===== src/rtl/uart_tx_arbiter_pkg.sv =====
`default_nettype none
// +------------------------------------------------------------------+
// | uart_tx_arbiter_pkg: state encodings and sizing helpers          |
// | Rev 1.0                                                          |
// +------------------------------------------------------------------+
package uart_tx_arbiter_pkg;

  localparam logic [2:0] S_IDLE   = 3'd0;
  localparam logic [2:0] S_GRANT  = 3'd1;
  localparam logic [2:0] S_WRITE  = 3'd2;
  localparam logic [2:0] S_SETTLE = 3'd3;
  localparam logic [2:0] S_DRAIN  = 3'd4;

  // Idle-timeout counter width; never narrower than one bit.
  function automatic int cnt_width(input int cycles);
    return (cycles > 1) ? $clog2(cycles) : 1;
  endfunction

endpackage
`default_nettype wire


===== src/rtl/uart_tx_arbiter_rr_pick.sv =====
`default_nettype none
// +------------------------------------------------------------------+
// | uart_tx_arbiter_rr_pick: round-robin select, first request at or |
// | above the pointer with wrap. Rev 1.0                              |
// +------------------------------------------------------------------+
module uart_tx_arbiter_rr_pick #(
  parameter int NREQ = 4
) (
  input  logic [NREQ-1:0]         i_req,
  input  logic [$clog2(NREQ)-1:0] i_ptr,
  output logic [NREQ-1:0]         o_onehot,
  output logic [$clog2(NREQ)-1:0] o_idx,
  output logic                    o_any
);

  localparam int c_idx_w = $clog2(NREQ);

  logic [c_idx_w-1:0] w_pos [NREQ];

  for (genvar k = 0; k < NREQ; k++) begin : g_pos
    assign w_pos[k] = c_idx_w'((int'(i_ptr) + k) % NREQ);
  end

  // Scan from farthest offset down so the nearest request wins.
  always_comb begin
    o_onehot = '0;
    o_idx    = '0;
    o_any    = 1'b0;
    for (int k = NREQ - 1; k >= 0; k--) begin
      if (i_req[w_pos[k]]) begin
        o_idx = w_pos[k];
        o_any = 1'b1;
      end
    end
    o_onehot[o_idx] = o_any;
  end

endmodule
`default_nettype wire


===== src/rtl/uart_tx_arbiter.sv =====
`default_nettype none
// +------------------------------------------------------------------+
// | uart_tx_arbiter: message-granular round-robin sharing of the     |
// | fifo_uart transmit port with idle timeout. Rev 1.0                |
// +------------------------------------------------------------------+
module uart_tx_arbiter
  import uart_tx_arbiter_pkg::*;
#(
  parameter int NREQ           = 4,
  parameter int TIMEOUT_CYCLES = 1024
) (
  input  logic              clk,
  input  logic              reset,
  input  logic [NREQ-1:0]   req,
  input  logic [NREQ-1:0]   req_valid,
  input  logic [NREQ*8-1:0] req_data,
  input  logic [NREQ-1:0]   req_last,
  output logic [NREQ-1:0]   req_ready,
  output logic [NREQ-1:0]   grant,
  output logic              uart_wr,
  output logic [7:0]        uart_tx_data,
  input  logic              uart_busy
);

  localparam int c_idx_w = $clog2(NREQ);
  localparam int c_cnt_w = cnt_width(TIMEOUT_CYCLES);
  localparam logic [c_idx_w-1:0] c_last_idx = c_idx_w'(NREQ - 1);
  localparam logic [c_cnt_w-1:0] c_tmo_last = c_cnt_w'(TIMEOUT_CYCLES - 1);

  logic [2:0]         r_state, w_state_nxt;
  logic [NREQ-1:0]    r_grant, w_grant_nxt;
  logic [c_idx_w-1:0] r_gidx, w_gidx_nxt;
  logic [c_idx_w-1:0] r_ptr, w_ptr_nxt;
  logic [c_cnt_w-1:0] r_cnt, w_cnt_nxt;
  logic [7:0]         r_byte, w_byte_nxt;
  logic               r_last, w_last_nxt;
  logic [NREQ-1:0]    r_ready, w_ready_nxt;
  logic               r_wr, w_wr_nxt;

  logic [NREQ-1:0]    w_pick_onehot;
  logic [c_idx_w-1:0] w_pick_idx;
  logic               w_pick_any;
  logic               w_accept, w_release;
  logic               w_req_g, w_valid_g, w_last_g;
  logic [7:0]         w_data_g;
  logic [c_idx_w-1:0] w_ptr_after;

  uart_tx_arbiter_rr_pick #(.NREQ(NREQ)) u_rr_pick (
    .i_req    (req),
    .i_ptr    (r_ptr),
    .o_onehot (w_pick_onehot),
    .o_idx    (w_pick_idx),
    .o_any    (w_pick_any)
  );

  assign w_req_g     = req[r_gidx];
  assign w_valid_g   = req_valid[r_gidx];
  assign w_last_g    = req_last[r_gidx];
  assign w_data_g    = req_data[8*r_gidx +: 8];
  // Releasing owner drops to lowest priority.
  assign w_ptr_after = (r_gidx == c_last_idx) ? '0 : r_gidx + c_idx_w'(1);

  always_ff @(posedge clk or posedge reset) begin
    if (reset) begin
      r_state <= S_IDLE;
      r_grant <= '0;
      r_gidx  <= '0;
      r_ptr   <= '0;
      r_cnt   <= '0;
      r_byte  <= '0;
      r_last  <= 1'b0;
      r_ready <= '0;
      r_wr    <= 1'b0;
    end else begin
      r_state <= w_state_nxt;
      r_grant <= w_grant_nxt;
      r_gidx  <= w_gidx_nxt;
      r_ptr   <= w_ptr_nxt;
      r_cnt   <= w_cnt_nxt;
      r_byte  <= w_byte_nxt;
      r_last  <= w_last_nxt;
      r_ready <= w_ready_nxt;
      r_wr    <= w_wr_nxt;
    end
  end

  always_comb begin
    w_state_nxt = r_state;
    w_accept    = 1'b0;
    w_release   = 1'b0;
    case (r_state)
      S_IDLE: if (w_pick_any) w_state_nxt = S_GRANT;
      S_GRANT: begin
        if (w_valid_g && !uart_busy) begin
          w_accept    = 1'b1;
          w_state_nxt = S_WRITE;
        end else if (!w_req_g || (r_cnt == c_tmo_last)) begin
          w_release   = 1'b1;
          w_state_nxt = S_IDLE;
        end
      end
      S_WRITE:  w_state_nxt = S_SETTLE;
      S_SETTLE: w_state_nxt = S_DRAIN;
      S_DRAIN: begin
        if (!uart_busy) begin
          if (r_last || !w_req_g) begin
            w_release   = 1'b1;
            w_state_nxt = S_IDLE;
          end else begin
            w_state_nxt = S_GRANT;
          end
        end
      end
      default: w_state_nxt = S_IDLE;
    endcase
  end

  always_comb begin
    w_grant_nxt = r_grant;
    w_gidx_nxt  = r_gidx;
    w_ptr_nxt   = r_ptr;
    w_cnt_nxt   = r_cnt;
    w_byte_nxt  = r_byte;
    w_last_nxt  = r_last;
    w_ready_nxt = '0;
    w_wr_nxt    = 1'b0;
    if (r_state == S_IDLE && w_pick_any) begin
      w_grant_nxt = w_pick_onehot;
      w_gidx_nxt  = w_pick_idx;
      w_cnt_nxt   = '0;
    end
    if (r_state == S_GRANT && !w_accept && !w_release)
      w_cnt_nxt = r_cnt + c_cnt_w'(1);
    if (r_state == S_DRAIN && w_state_nxt == S_GRANT)
      w_cnt_nxt = '0;
    // Byte, ready pulse and write strobe all launch on the same edge.
    if (w_accept) begin
      w_byte_nxt  = w_data_g;
      w_last_nxt  = w_last_g;
      w_ready_nxt = r_grant;
      w_wr_nxt    = 1'b1;
    end
    if (w_release) begin
      w_grant_nxt = '0;
      w_ptr_nxt   = w_ptr_after;
    end
  end

  assign req_ready    = r_ready;
  assign grant        = r_grant;
  assign uart_wr      = r_wr;
  assign uart_tx_data = r_byte;

endmodule
`default_nettype wire

===== config.mk =====
export PLATFORM = ihp-sg13g2
export DESIGN_NAME = uart_tx_arbiter
export DESIGN_NICKNAME = d
export VERILOG_FILES = /design/src/rtl/uart_tx_arbiter_pkg.sv /design/src/rtl/uart_tx_arbiter_rr_pick.sv /design/src/rtl/uart_tx_arbiter.sv
export SDC_FILE = /design/constraint.sdc
export NUM_CORES = 1
export LEC_CHECK = 0
export BUFFER_PORTS_ARGS = -buffer_cell sg13g2_buf_2
export CORE_MARGIN = 30
export CORE_UTILIZATION = 45
export DETAILED_ROUTE_END_ITERATION = 7
export GPL_TIMING_DRIVEN = 0
export PLACE_DENSITY = 0.72
export SETUP_SLACK_MARGIN = 0.3
export SYNTH_ARGS = -nofsm -noshare
export SYNTH_HDL_FRONTEND = slang
export SYNTH_SLANG_ARGS = --single-unit

===== constraint.sdc =====
create_clock -name clk -period 2.4 [get_ports clk]
set_input_delay 0.36 -clock clk [delete_from_list [all_inputs] [get_ports clk]]
set_output_delay 0.36 -clock clk [all_outputs]
set_load 0.03 [all_outputs]

# == Yosys cells after proc, flatten, opt, wreduce, memory -nomap -nowiden ==
# Index checks and enable logic that the tools add are counted.
# Widths: inputs -> output; s select.
# op_classes
n_mux,45
bitwise,1
reduce_logical,15
mul,0
shift,1
add_sub_neg,5
div,0
magnitude_cmp,7
n_eq_ne,7
# ops
cell,count
$shiftx 32x6->8,1
$mux 10,3
$mux 1,20
$lt 2x3->1 const B,6
$pmux 3 s5,1
$bmux 1 s2,7
$mux 3,4
$mux 4,3
$add 10x1->10 const B,1
$eq 10x10->1 const B,1
$mux 2,5
$eq 3x1->1 const B,2
$eq 3x2->1 const B,2
$logic_and 1x1->1,6
$add 2x1->2 const B,2
$add 2x2->2 const B,2
$and 4x4->4,1
$logic_not 1->1,4
$eq 3x3->1 const B,1
$logic_not 3->1,1
$reduce_bool 3->1,1
$demux 1 s2,1
$eq 2x2->1 const B,1
$ge 2x1->1 const B,1
3 further kinds,4
# word_totals
rom_bits,0
latchBits,0
elab_cells,90
ramBits,0
output_inout_bits,17
inputBits,47
reg_bits,35
mem_count,0

# == Logic depth before layout (Yosys ltp) ==
# Gate-level depths: netlist of run 1.
# depth
word_depth,14
depth_mapped,7
ltp_nobuf,5

# == By module ==
# From an unflattened synthesis of run 1, not the netlist that was laid out.
# hier_totals
hier_cells,196
area_unflattened_um2,3719.4
# modules_own_cells
module,seq_area_each_um2,area_each_um2,cells_per_inst,n_inst
uart_tx_arbiter,1714.6,3382.0,164,1
uart_tx_arbiter_rr_pick,0.0,337.5,32,1

# == Worst setup path before layout of run 1 ==
# No wires, ideal clock.
# synth_timing
kind,input to register
startpoint,input req_valid[1]
endpoint,register r_ptr[1]
required_ns,2.278
stages,5
path_slack_ns,1.112
path_buffers,0
setup_time_ns,0.122
t_arrival_ns,1.166
path_cell_list,mux2_1 a22oi_1 nand2_1 o21ai_1 mux2_1
# synth_between
elab_chain_cells,5
# synth_lines
element,line,source
start: declaration,uart_tx_arbiter.sv:15,"input logic [NREQ-1:0] req_valid,"
$bmux 1 s2,uart_tx_arbiter.sv:57,assign w_valid_g = req_valid[r_gidx];
$mux 1 (not written as such),uart_tx_arbiter.sv:57,
$logic_and 1x1->1,uart_tx_arbiter.sv:94,if (w_valid_g && !uart_busy) begin
$mux 1,uart_tx_arbiter.sv:94,
$pmux 1 s2,uart_tx_arbiter.sv:91,case (r_state)
end signal: assignment,uart_tx_arbiter.sv:78,r_ptr <= w_ptr_nxt;
end: declaration,uart_tx_arbiter.sv:33,"logic [c_idx_w-1:0] r_ptr, w_ptr_nxt;"
# No other way between the ends. The select of a mux whose other input is x is not followed.
# A chain may end at the register's enable or synchronous reset.

# == Final worst setup path of run 1 ==
# layout_timing
startpoint,register r_gidx[0]
endpoint,register r_byte[1] (netlist: uart_tx_data[1])
# layout_between
elab_chain_cells,5
word_cells_on_any_way,6
classes_between,shift: 1; mux: 4; reduce/logical: 1
# layout_lines
element,line,source
start: declaration,uart_tx_arbiter.sv:32,"logic [c_idx_w-1:0] r_gidx, w_gidx_nxt;"
start signal: assignment,uart_tx_arbiter.sv:77,r_gidx <= w_gidx_nxt;
$bmux 1 s2,uart_tx_arbiter.sv:57,
$mux 1 (not written as such),uart_tx_arbiter.sv:57,
$logic_and 1x1->1,uart_tx_arbiter.sv:94,
$mux 1,uart_tx_arbiter.sv:94,
$mux 1,uart_tx_arbiter.sv:91,
named net w_accept,uart_tx_arbiter.sv:43,"logic w_accept, w_release;"
end signal: assignment,uart_tx_arbiter.sv:80,r_byte <= w_byte_nxt;
end: declaration,uart_tx_arbiter.sv:35,"logic [7:0] r_byte, w_byte_nxt;"
# The timed path passes the listed nets, and every way through them passes these cells. The select of a mux whose other input is x is not followed.

==> impl_metrics.py, run 1 <==
metrics = {
    "run_status": {
        "status": "finished, final reports clean",
    },
    "critical_path": {
        "end_kind": "flip-flop",
        "crit_start": "r_gidx[0]",
        "cp.arrival_ps": 1560,
        "r2r_start": "r_gidx[0]",
        "cp_max_fo": 8,
        "cp.required_ps": 2500,
        "cp-start-kind": "flip-flop",
        "path_class": "reg2reg",
    },
    "floorplan": {
        "die_area_um2": 22000,
        "die_h_um": 148,
        "start_util": 0.459,
        "die_width_um": 148,
        "io_pins": 64,
        "n_tap_cell": 0,
        "fp-row-count": 23,
        "fp.coreArea_um2": 7640,
    },
    "placement": {
        "dpl.cell_count": 253,
        "place_congestion": 0.568,
        "place_area_um2": 4150,
        "place_ws_ps": 810,
        "io_buffer_count": 63,
        "hpwl_um": 6440,
    },
    "logic_synthesis": {
        "synth_comb_area_leader": "multiplexers",
        "synth.top_cell.area_share": 0.489,
        "synth-compound-area-share": 0.0802,
        "yosys_most_used_dff": "dfrbpq_1",
        "synth-seq-cells": 35,
        "synthesis.area_um2": 3510,
        "ys_top_cells_by_area": "dfrbpq_1 (49%), mux2_1 (10%), mux4_1 (9.8%)",
        "synthCells": 180,
        "synth.avg_cell_area_um2": 19.5,
        "synth-xor-area-share": 0.0124,
        "synthSimpleGateAreaFrac": 0.183,
        "synthTopCellsByCount": "dfrbpq_1 (35), mux2_1 (20), nand2_1 (17)",
        "synthMuxAreaShare": 0.201,
        "yosysSeqAreaShare": 0.489,
        "yosys_warnings": 1,
        "synth_nets": 227,
        "synthMostInstantiatedCell": "dfrbpq_1",
        "synth.distinct_cells": 29,
        "synth_largest_area_cell": "dfrbpq_1",
    },
    "sta": {
        "finalSetupTns_ps": 0,
        "max_freq_mhz": 687,
        "worst_pin_slew_ps": 563,
        "maxSlewHeadroom": 0.775,
        "rsz0062_at_grt": "false",
        "skew_ps": 4.38,
        "fin_ws_ps": 944,
        "finalCriticalPeriod_ps": 1460,
        "drv_slew": 0,
        "hold_violations": 0,
        "fanout_violations": 0,
        "setup_viol": 0,
        "period_share": 0.607,
    },
    "clock_network": {
        "cts_setup_buffers": 0,
        "holdBufCountCts": 0,
        "htreeDepth": 3,
        "numCtsBuffers": 9,
        "clock_latency_ps": 220,
        "cts_sinks": 35,
        "cts_resized": 0,
        "clk_pin_slew_worst_paths_ps": 40,
        "clockBufferDepth": 2,
        "cts_tree": "built",
        "cts-root-buf": "buf_4",
    },
    "final_layout": {
        "n_antenna_cell": 0,
        "finish.instance_area_um2": 4310,
        "fin_nets": 311,
        "area_growth_pct": 22.9,
        "drive_above_1_share": 0.288,
        "finalNonFillerCells": 267,
        "fill_cells": 403,
    },
    "detailed_routing": {
        "wl_per_cell_um": 28.8,
        "drc_errors": 0,
        "vias": 1563,
        "routed_wl_um": 7700,
        "first_pass_iters": 4,
        "routed_via_density": 5.85,
        "ant_nets": 0,
        "drt_iter0_markers": 97,
    },
    "global_routing": {
        "grt_max_degree": 9,
        "grt_pass1_vias": 1679,
        "gr-total-overflow": 0,
        "track_usage": 0.0486,
        "grt_pass1_wl_um": 11600,
        "grt_antenna_before_repair": 0,
    },
    "worst_hold_path": {
        "hold_start": "grant[0]",
        "hp-class": "reg2reg",
    },
    "power_and_ir_drop": {
        "p_per_area_nw_per_um2": 525,
        "vdd_drop_max_uv": 3630,
        "p_leak_nw": 234,
    },
    "flow_run": {
        "drv_cap": 0,
    },
}
## registers in the layout (all words and copies together) (netlist names)
register,count
r_cnt,10
uart_tx_data,8
grant,4
req_ready,4
r_state,3
r_gidx,2
r_ptr,2
r_last,1
uart_wr,1
## layout make-up
class                      instances  area, um2  share of cell area
sequential                        35       1710               0.398
multi-input combinational        129       1670               0.388
timing repair buffer              73        644               0.149
clock buffer                       9        131              0.0303
buffer                             8       78.0              0.0181
inverter                           8       43.5              0.0101
clock inverter                     5       27.2             0.00632
## worst max-delay path, cell delays in order (launching register included)
cell	delay, ps
dfrbpq_1	170
buf_1	120
nor2b_1	120
a22oi_1	160
nor2b_2	210
buf_2	140
buf_1	200
mux2_1	220
## final timing paths
kind                       slack, ps  cells after the start              end
max reg2reg                      940                      7  uart_tx_data[1]
max in group asynchronous       1560                      4         r_ptr[0]
min                              290                      1     req_ready[0]
min reg2reg                      290                      1     req_ready[0]
min in group asynchronous        530                      3  uart_tx_data[6]
max                              940                      7  uart_tx_data[1]
## metrics by stage
step | hold WS, ps | utilization | power [mW]
global route | 300 | 0.564 | 2.38
CTS | 288 | 0.564 | 2.28
global placement | 277 | 0.534 | 1.98
detailed placement | 277 | 0.544 | 2.01
floorplan | 270 | - | 1.76
finish | 287 | 0.564 | 2.26
## per-layer routing
| metal | up-vias | GRT usage | wire length (um) |
|---|---|---|---|
| Metal1 | 858 | - | - |
| Metal2 | 690 | 0.117 | 4010 |
| Metal3 | 15 | 0.0814 | 3620 |
| Metal4 | 0 | 0 | 68 |
| Metal5 | - | 0 | 0 |
## cells in the final DEF (no fill, tap or decap)
master | Yosys | layout
xnor2_1 | 1 | 1
a21oi_1 | 12 | 12
and4_1 | 2 | 2
buf_2 | 2 | 65
nand3_1 | 4 | 4
nand4_1 | 5 | 5
or2_1 | 3 | 3
nor2_1 | 11 | 11
nand3b_1 | 3 | 3
nor4_1 | 3 | 3
nor2b_2 | 2 | 2
o21ai_1 | 5 | 5
a221oi_1 | 2 | 2
buf_1 | 5 | 15
xor2_1 | 2 | 2
mux2_1 | 20 | 20
nor2b_1 | 6 | 6
nand2_1 | 17 | 17
or3_1 | 2 | 2
dfrbpq_1 | 35 | 35
or4_1 | 1 | 1
a21o_1 | 6 | 6
nor3_1 | 1 | 1
inv_1 | 8 | 13
buf_8 | 1 | 1
mux4_1 | 9 | 9
and2_1 | 5 | 5
a22oi_1 | 2 | 2
nand2b_1 | 5 | 5
buf_4 | 0 | 9
## power breakdown
part           internal (mW)  switching, mW
Sequential              1.03         0.0709
Clock                  0.143          0.134
Combinational          0.453          0.429
## logic make-up (layout without fill, tap and decap cells)
group | after synthesis | after routing
AO/OA/AOI/OAI | 27 | 27
XOR/XNOR | 3 | 3
buffers and inverters | 16 | 103
flip-flops | 35 | 35
multiplexers | 29 | 29
AND/OR/NAND/NOR | 70 | 70
Note: power is estimated with default switching activity, not from simulation.
==> inputs of run 2 (changes only) <==
--- a/config.mk
+++ b/config.mk
@@ -10,7 +10,7 @@
 export CORE_UTILIZATION = 45
 export DETAILED_ROUTE_END_ITERATION = 7
 export GPL_TIMING_DRIVEN = 0
-export PLACE_DENSITY = 0.72
+export PLACE_DENSITY = 0.75
 export SETUP_SLACK_MARGIN = 0.3
 export SYNTH_ARGS = -nofsm -noshare
 export SYNTH_HDL_FRONTEND = slang
==> constraint.sdc (replaced) <==
create_clock -name clk -period 1.21 [get_ports clk]
set_input_delay 0.1815 -clock clk [delete_from_list [all_inputs] [get_ports clk]]
set_output_delay 0.1815 -clock clk [all_outputs]
set_load 0.03 [all_outputs]
==> run 2 against run 1 <==
The run now ends with setup timing unresolved. Register-to-register slack got worse by 950 ps. Via count rose by 10%. Final area rose by 12%. Global-route usage rose by 0.15 points. First-iteration DRC count rose by 46%. Highest routed layer unchanged.
==> impl_metrics.py, run 2 (same netlist as run 1, synthesis figures left out) <==
metrics = {
    "final_layout": {
        "area_growth_pct": 37.6,
        "regMostFlops": "r_cnt",
        "fin_nets": 343,
        "final_common_cell": "buf_2",
        "fill_cells": 373,
        "finish.instance_area_um2": 4820,
        "final_cell_mix": "buf_2 (73), dfrbpq_1 (30), buf_1 (27)",
        "drive_above_1_share": 0.385,
        "n_antenna_cell": 0,
        "largest_register_ffs": 10,
    },
    "detailed_routing": {
        "first_pass_iters": 4,
        "drt_iter0_markers": 142,
        "wl_per_cell_um": 28.3,
        "routed_wl_um": 8470,
        "ant_nets": 0,
        "vias": 1725,
        "routed_via_density": 5.77,
        "drc_errors": 0,
    },
    "clock_network": {
        "numCtsBuffers": 9,
        "cts_sinks": 35,
        "clockBufferDepth": 2,
        "htreeDepth": 3,
        "clk_pin_slew_worst_paths_ps": 40,
        "clock_latency_ps": 220,
        "cts-root-buf": "buf_4",
        "cts_tree": "built",
    },
    "floorplan": {
        "die_area_um2": 22000,
        "die_width_um": 148,
        "io_pins": 64,
        "start_util": 0.459,
        "n_tap_cell": 0,
        "die_h_um": 148,
        "fp.coreArea_um2": 7640,
        "fp-row-count": 23,
    },
    "critical_path": {
        "cp.arrival_ps": 1320,
        "end_kind": "flip-flop",
        "cp_num_cells": 9,
        "cp_cell_sequence": "buf_8 > mux2_1 > a22oi_1 > buf_2 > buf_1 > nor2b_2 > buf_8 > buf_16 > mux2_1",
        "cp.required_ps": 1310,
        "r2r_cells": 9,
        "cp_slowest_cell": "dfrbpq_1",
        "path_class": "reg2reg",
        "max_stage_delay_ps": 180,
        "cp-start-kind": "flip-flop",
        "crit_family": "buffers and inverters",
        "cp_max_fo": 8,
        "critPathBufInv": 5,
    },
    "power_and_ir_drop": {
        "vdd_drop_max_uv": 9540,
        "p_per_area_nw_per_um2": 1040,
        "p_leak_nw": 213,
    },
    "sta": {
        "max_freq_mhz": 825,
        "finalSetupTns_ps": -5.08,
        "fin_ws_ps": -2.60,
        "fanout_violations": 0,
        "maxSlewHeadroom": 0.897,
        "setup_viol": 2,
        "skew_ps": 5.82,
        "hold_violations": 0,
        "period_share": 1.00,
        "rsz0062_at_grt": "true",
        "worst_pin_slew_ps": 257,
        "drv_slew": 0,
        "finalCriticalPeriod_ps": 1210,
    },
    "placement": {
        "io_buffer_count": 63,
        "place_congestion": 0.548,
        "hpwl_um": 6270,
        "place_area_um2": 4200,
    },
    "worst_hold_path": {
        "hp-class": "in2reg",
        "hold_depth": 3,
    },
    "global_routing": {
        "grt_pass1_vias": 1734,
        "use_metal4": 0.00124,
        "grt_pass1_wl_um": 11900,
        "grt_use_metal3": 0.0698,
        "track_usage": 0.0501,
        "grt_antenna_before_repair": 0,
        "use_metal2": 0.137,
        "busiest_layer": "Metal2",
        "grt_max_degree": 9,
        "gr-total-overflow": 0,
    },
    "run_status": {
        "violations": "setup timing",
        "status": "finished, violations left",
    },
    "flow_run": {
        "drv_cap": 0,
    },
}
[run 2: changes by cell type in the layout (fill, tap and decap cells not counted), sizes merged]
cell	previous run	this run
buf	90	122
[run 2: worst register-to-register path: cells and delay by family, from the launching register on]
kind,cells,stage delay (ps)
AOI/OAI and AO/OA,1,70
buffers and inverters,5,440
DFF,1,180
muxes,2,280
and+or+nand+nor,1,110
[run 2: repair_timing]
| action | in CTS | in global routing |
|---|---|---|
| setup buffers | 20 | 12 |
| resized for setup | 22 | 15 |
| pin swaps | 6 | 12 |
| endpoints found under the hold margin | 0 | 0 |
| endpoints found under the setup margin | 34 | 34 |
| hold buffers | 0 | 0 |
[run 2: metal layers]
layer	share of wire	vias to the layer above	wire length, um
Metal5	0	-	0
Metal4	0.023	0	193
Metal3	0.37	29	3120
Metal2	0.61	775	5160
Metal1	-	921	-
[run 2: stage by stage]
step | hold WS, ps | utilization | instances | power [mW] | setup WS (ps)
6_report | 142 | 0.632 | 299 | 5.03 | -2.60
4_1_cts | 130 | 0.606 | 287 | 4.81 | 37.4
3_5_place_dp | 279 | 0.550 | 253 | 4.02 | -227
5_1_grt | 159 | 0.632 | 299 | 5.25 | -104
2_1_floorplan | 270 | - | 180 | 3.53 | -0.930
3_3_place_gp | 276 | 0.540 | 243 | 3.95 | -219
[run 2: final timing paths]
kind | slack, ps | start | end
worst max-delay path | -3 | r_gidx[1] | uart_tx_data[2]
worst max register to register | -3 | r_gidx[1] | uart_tx_data[2]
min in group asynchronous | 300 | reset | uart_tx_data[3]
worst min-delay path | 140 | uart_busy | r_state[2]
worst min register to register | 280 | grant[1] | req_ready[1]
max in group asynchronous | 420 | reset | grant[0]
[run 2: layout make-up]
type	instances	area (um2)	share of cell area
plain buffers	8	105	0.0218
clock buffers	9	131	0.0271
clock inverters	5	27.2	0.00564
inverters	8	45.4	0.00940
multi-input cells	129	1750	0.362
flip-flops and latches	35	1720	0.357
repair buffers	105	1050	0.217
[run 2: where the power goes]
part	internal, mW	switching, mW
logic	1.25	1.03
registers	2.05	0.138
clock network	0.285	0.272
==> inputs of run 3 (changes only) <==
--- a/config.mk
+++ b/config.mk
@@ -11,7 +11,8 @@
 export DETAILED_ROUTE_END_ITERATION = 7
 export GPL_TIMING_DRIVEN = 0
 export PLACE_DENSITY = 0.75
-export SETUP_SLACK_MARGIN = 0.3
+export SETUP_SLACK_MARGIN = 0.4
+export SKIP_CTS_REPAIR_TIMING = 1
 export SYNTH_ARGS = -nofsm -noshare
 export SYNTH_HDL_FRONTEND = slang
 export SYNTH_SLANG_ARGS = --single-unit
==> run 3 against run 2 <==
The flow now finishes without violations. Critical path depth fell by 1. Clock power barely moved. Worst setup slack improved by 4.9 ps. Die area did not move. Final area fell by 0.49%. Cell count fell by 4.3%. Hold slack improved by 18 ps. Count of clock-buffer cells in the layout did not move. Non-clock buffer count fell by 13. Fmax rose by 0.41%. First-iteration DRC count fell by 30%. Via count fell by 4.3%.
==> impl_metrics.py, run 3 (same netlist as run 1, synthesis figures left out) <==
metrics = {
    "run_status": {
        "status": "finished, final reports clean",
    },
    "critical_path": {
        "regToRegSetupSlack_ps": 2,
        "cp.arrival_ps": 1310,
        "path_class": "reg2reg",
        "end_kind": "flip-flop",
        "cp-start-kind": "flip-flop",
        "cp_max_fo": 6,
        "cp.required_ps": 1310,
    },
    "final_layout": {
        "area_growth_pct": 36.9,
        "regArea_um2": 1730,
        "final_common_cell": "buf_2",
        "drive_above_1_share": 0.430,
        "largest_register_ffs": 10,
        "n_antenna_cell": 0,
        "fill_cells": 390,
        "final_cell_mix": "buf_2 (70), dfrbpq_1 (28), mux2_1 (20)",
        "multi_input_area_um2": 1780,
        "regMostFlops": "r_cnt",
        "fin_nets": 330,
        "final_util": 0.629,
    },
    "sta": {
        "fin_ws_ps": 2.32,
        "finalSetupTns_ps": 0,
        "drv_slew": 0,
        "maxSlewHeadroom": 0.895,
        "worst_pin_slew_ps": 263,
        "period_share": 0.998,
        "finalCriticalPeriod_ps": 1210,
        "hold_violations": 0,
        "worst_hold_slack_ps": 160,
        "setup_viol": 0,
        "skew_ps": 5.04,
        "rsz0062_at_grt": "true",
        "max_freq_mhz": 828,
        "fanout_violations": 0,
    },
    "worst_hold_path": {
        "hp-class": "in2reg",
    },
    "floorplan": {
        "die_width_um": 148,
        "io_pins": 64,
        "start_util": 0.459,
        "fp.coreArea_um2": 7640,
        "die_area_um2": 22000,
        "n_tap_cell": 0,
        "fp-row-count": 23,
        "die_h_um": 148,
    },
    "clock_network": {
        "cts_tree": "built",
        "clock_latency_ps": 220,
        "cts-root-buf": "buf_4",
        "htreeDepth": 3,
        "clockBufferDepth": 2,
        "numCtsBuffers": 9,
        "clk_pin_slew_worst_paths_ps": 40,
        "cts_sinks": 35,
    },
    "power_and_ir_drop": {
        "p_leak_nw": 212,
        "p_per_area_nw_per_um2": 1060,
        "vdd_drop_max_uv": 5930,
        "power_mw": 5.07,
    },
    "detailed_routing": {
        "wl_per_cell_um": 28.4,
        "drc_errors": 0,
        "drt_iter0_markers": 100,
        "routed_wl_um": 8110,
        "first_pass_iters": 4,
        "routed_via_density": 5.77,
        "vias": 1650,
        "ant_nets": 0,
    },
    "placement": {
        "io_buffer_count": 63,
        "place_congestion": 0.547,
        "hpwl_um": 6350,
        "place_ws_ps": -204,
    },
    "flow_run": {
        "drv_cap": 0,
    },
    "global_routing": {
        "gr-total-overflow": 0,
        "grt_pass1_wl_um": 11200,
        "grt_pass1_vias": 1616,
        "grt_antenna_before_repair": 0,
        "track_usage": 0.0470,
        "grt_max_degree": 9,
    },
}
run 3: per-layer routing:
layer   vias to the layer above  wire length, um  global-route usage
Metal2                      716             4730               0.121
Metal5                        -                0                   0
Metal4                        0              242                   0
Metal1                      893                -                   -
Metal3                       41             3130              0.0724
run 3: final timing paths:
| kind | from | end | depth (start not counted) |
|---|---|---|---|
| setup / recovery | r_gidx[1] | r_cnt[0] | 8 |
| hold / removal | uart_busy | r_state[2] | 3 |
| setup reg to reg | r_gidx[1] | r_cnt[0] | 8 |
| hold reg to reg | grant[3] | req_ready[3] | 1 |
| max in group asynchronous | reset | req_ready[1] | 4 |
| min in group asynchronous | reset | uart_tx_data[6] | 3 |
run 3: worst max-delay path, cell delays in order (launching register included):
cell	delay [ps]
dfrbpq_1	190
buf_8	80
mux2_1	150
a22oi_1	90
buf_2	120
nand4_1	110
buf_4	110
nor2b_2	110
a21o_1	140
run 3: cell type report:
| type | instances | area share |
|---|---|---|
| clock buffers | 9 | 0.0272 |
| multi-input cells | 129 | 0.371 |
| inverters | 8 | 0.00945 |
| clock inverters | 5 | 0.00567 |
| flip-flops and latches | 35 | 0.360 |
| plain buffers | 8 | 0.0291 |
| repair buffers | 92 | 0.198 |
run 3: metrics by stage:
| stage | cells | area (um2) |
|---|---|---|
| 2_1_floorplan | 180 | 3570 |
| 3_3_place_gp | 243 | 4140 |
| 3_5_place_dp | 253 | 4210 |
| 4_1_cts | 267 | 4370 |
| 5_1_grt | 286 | 4800 |
| 6_report | 286 | 4800 |
run 3: where the power goes:
group,internal [mW],switching [mW]
clock,0.285,0.275
combinational,1.30,0.998
sequential,2.06,0.151
total,3.64,1.42
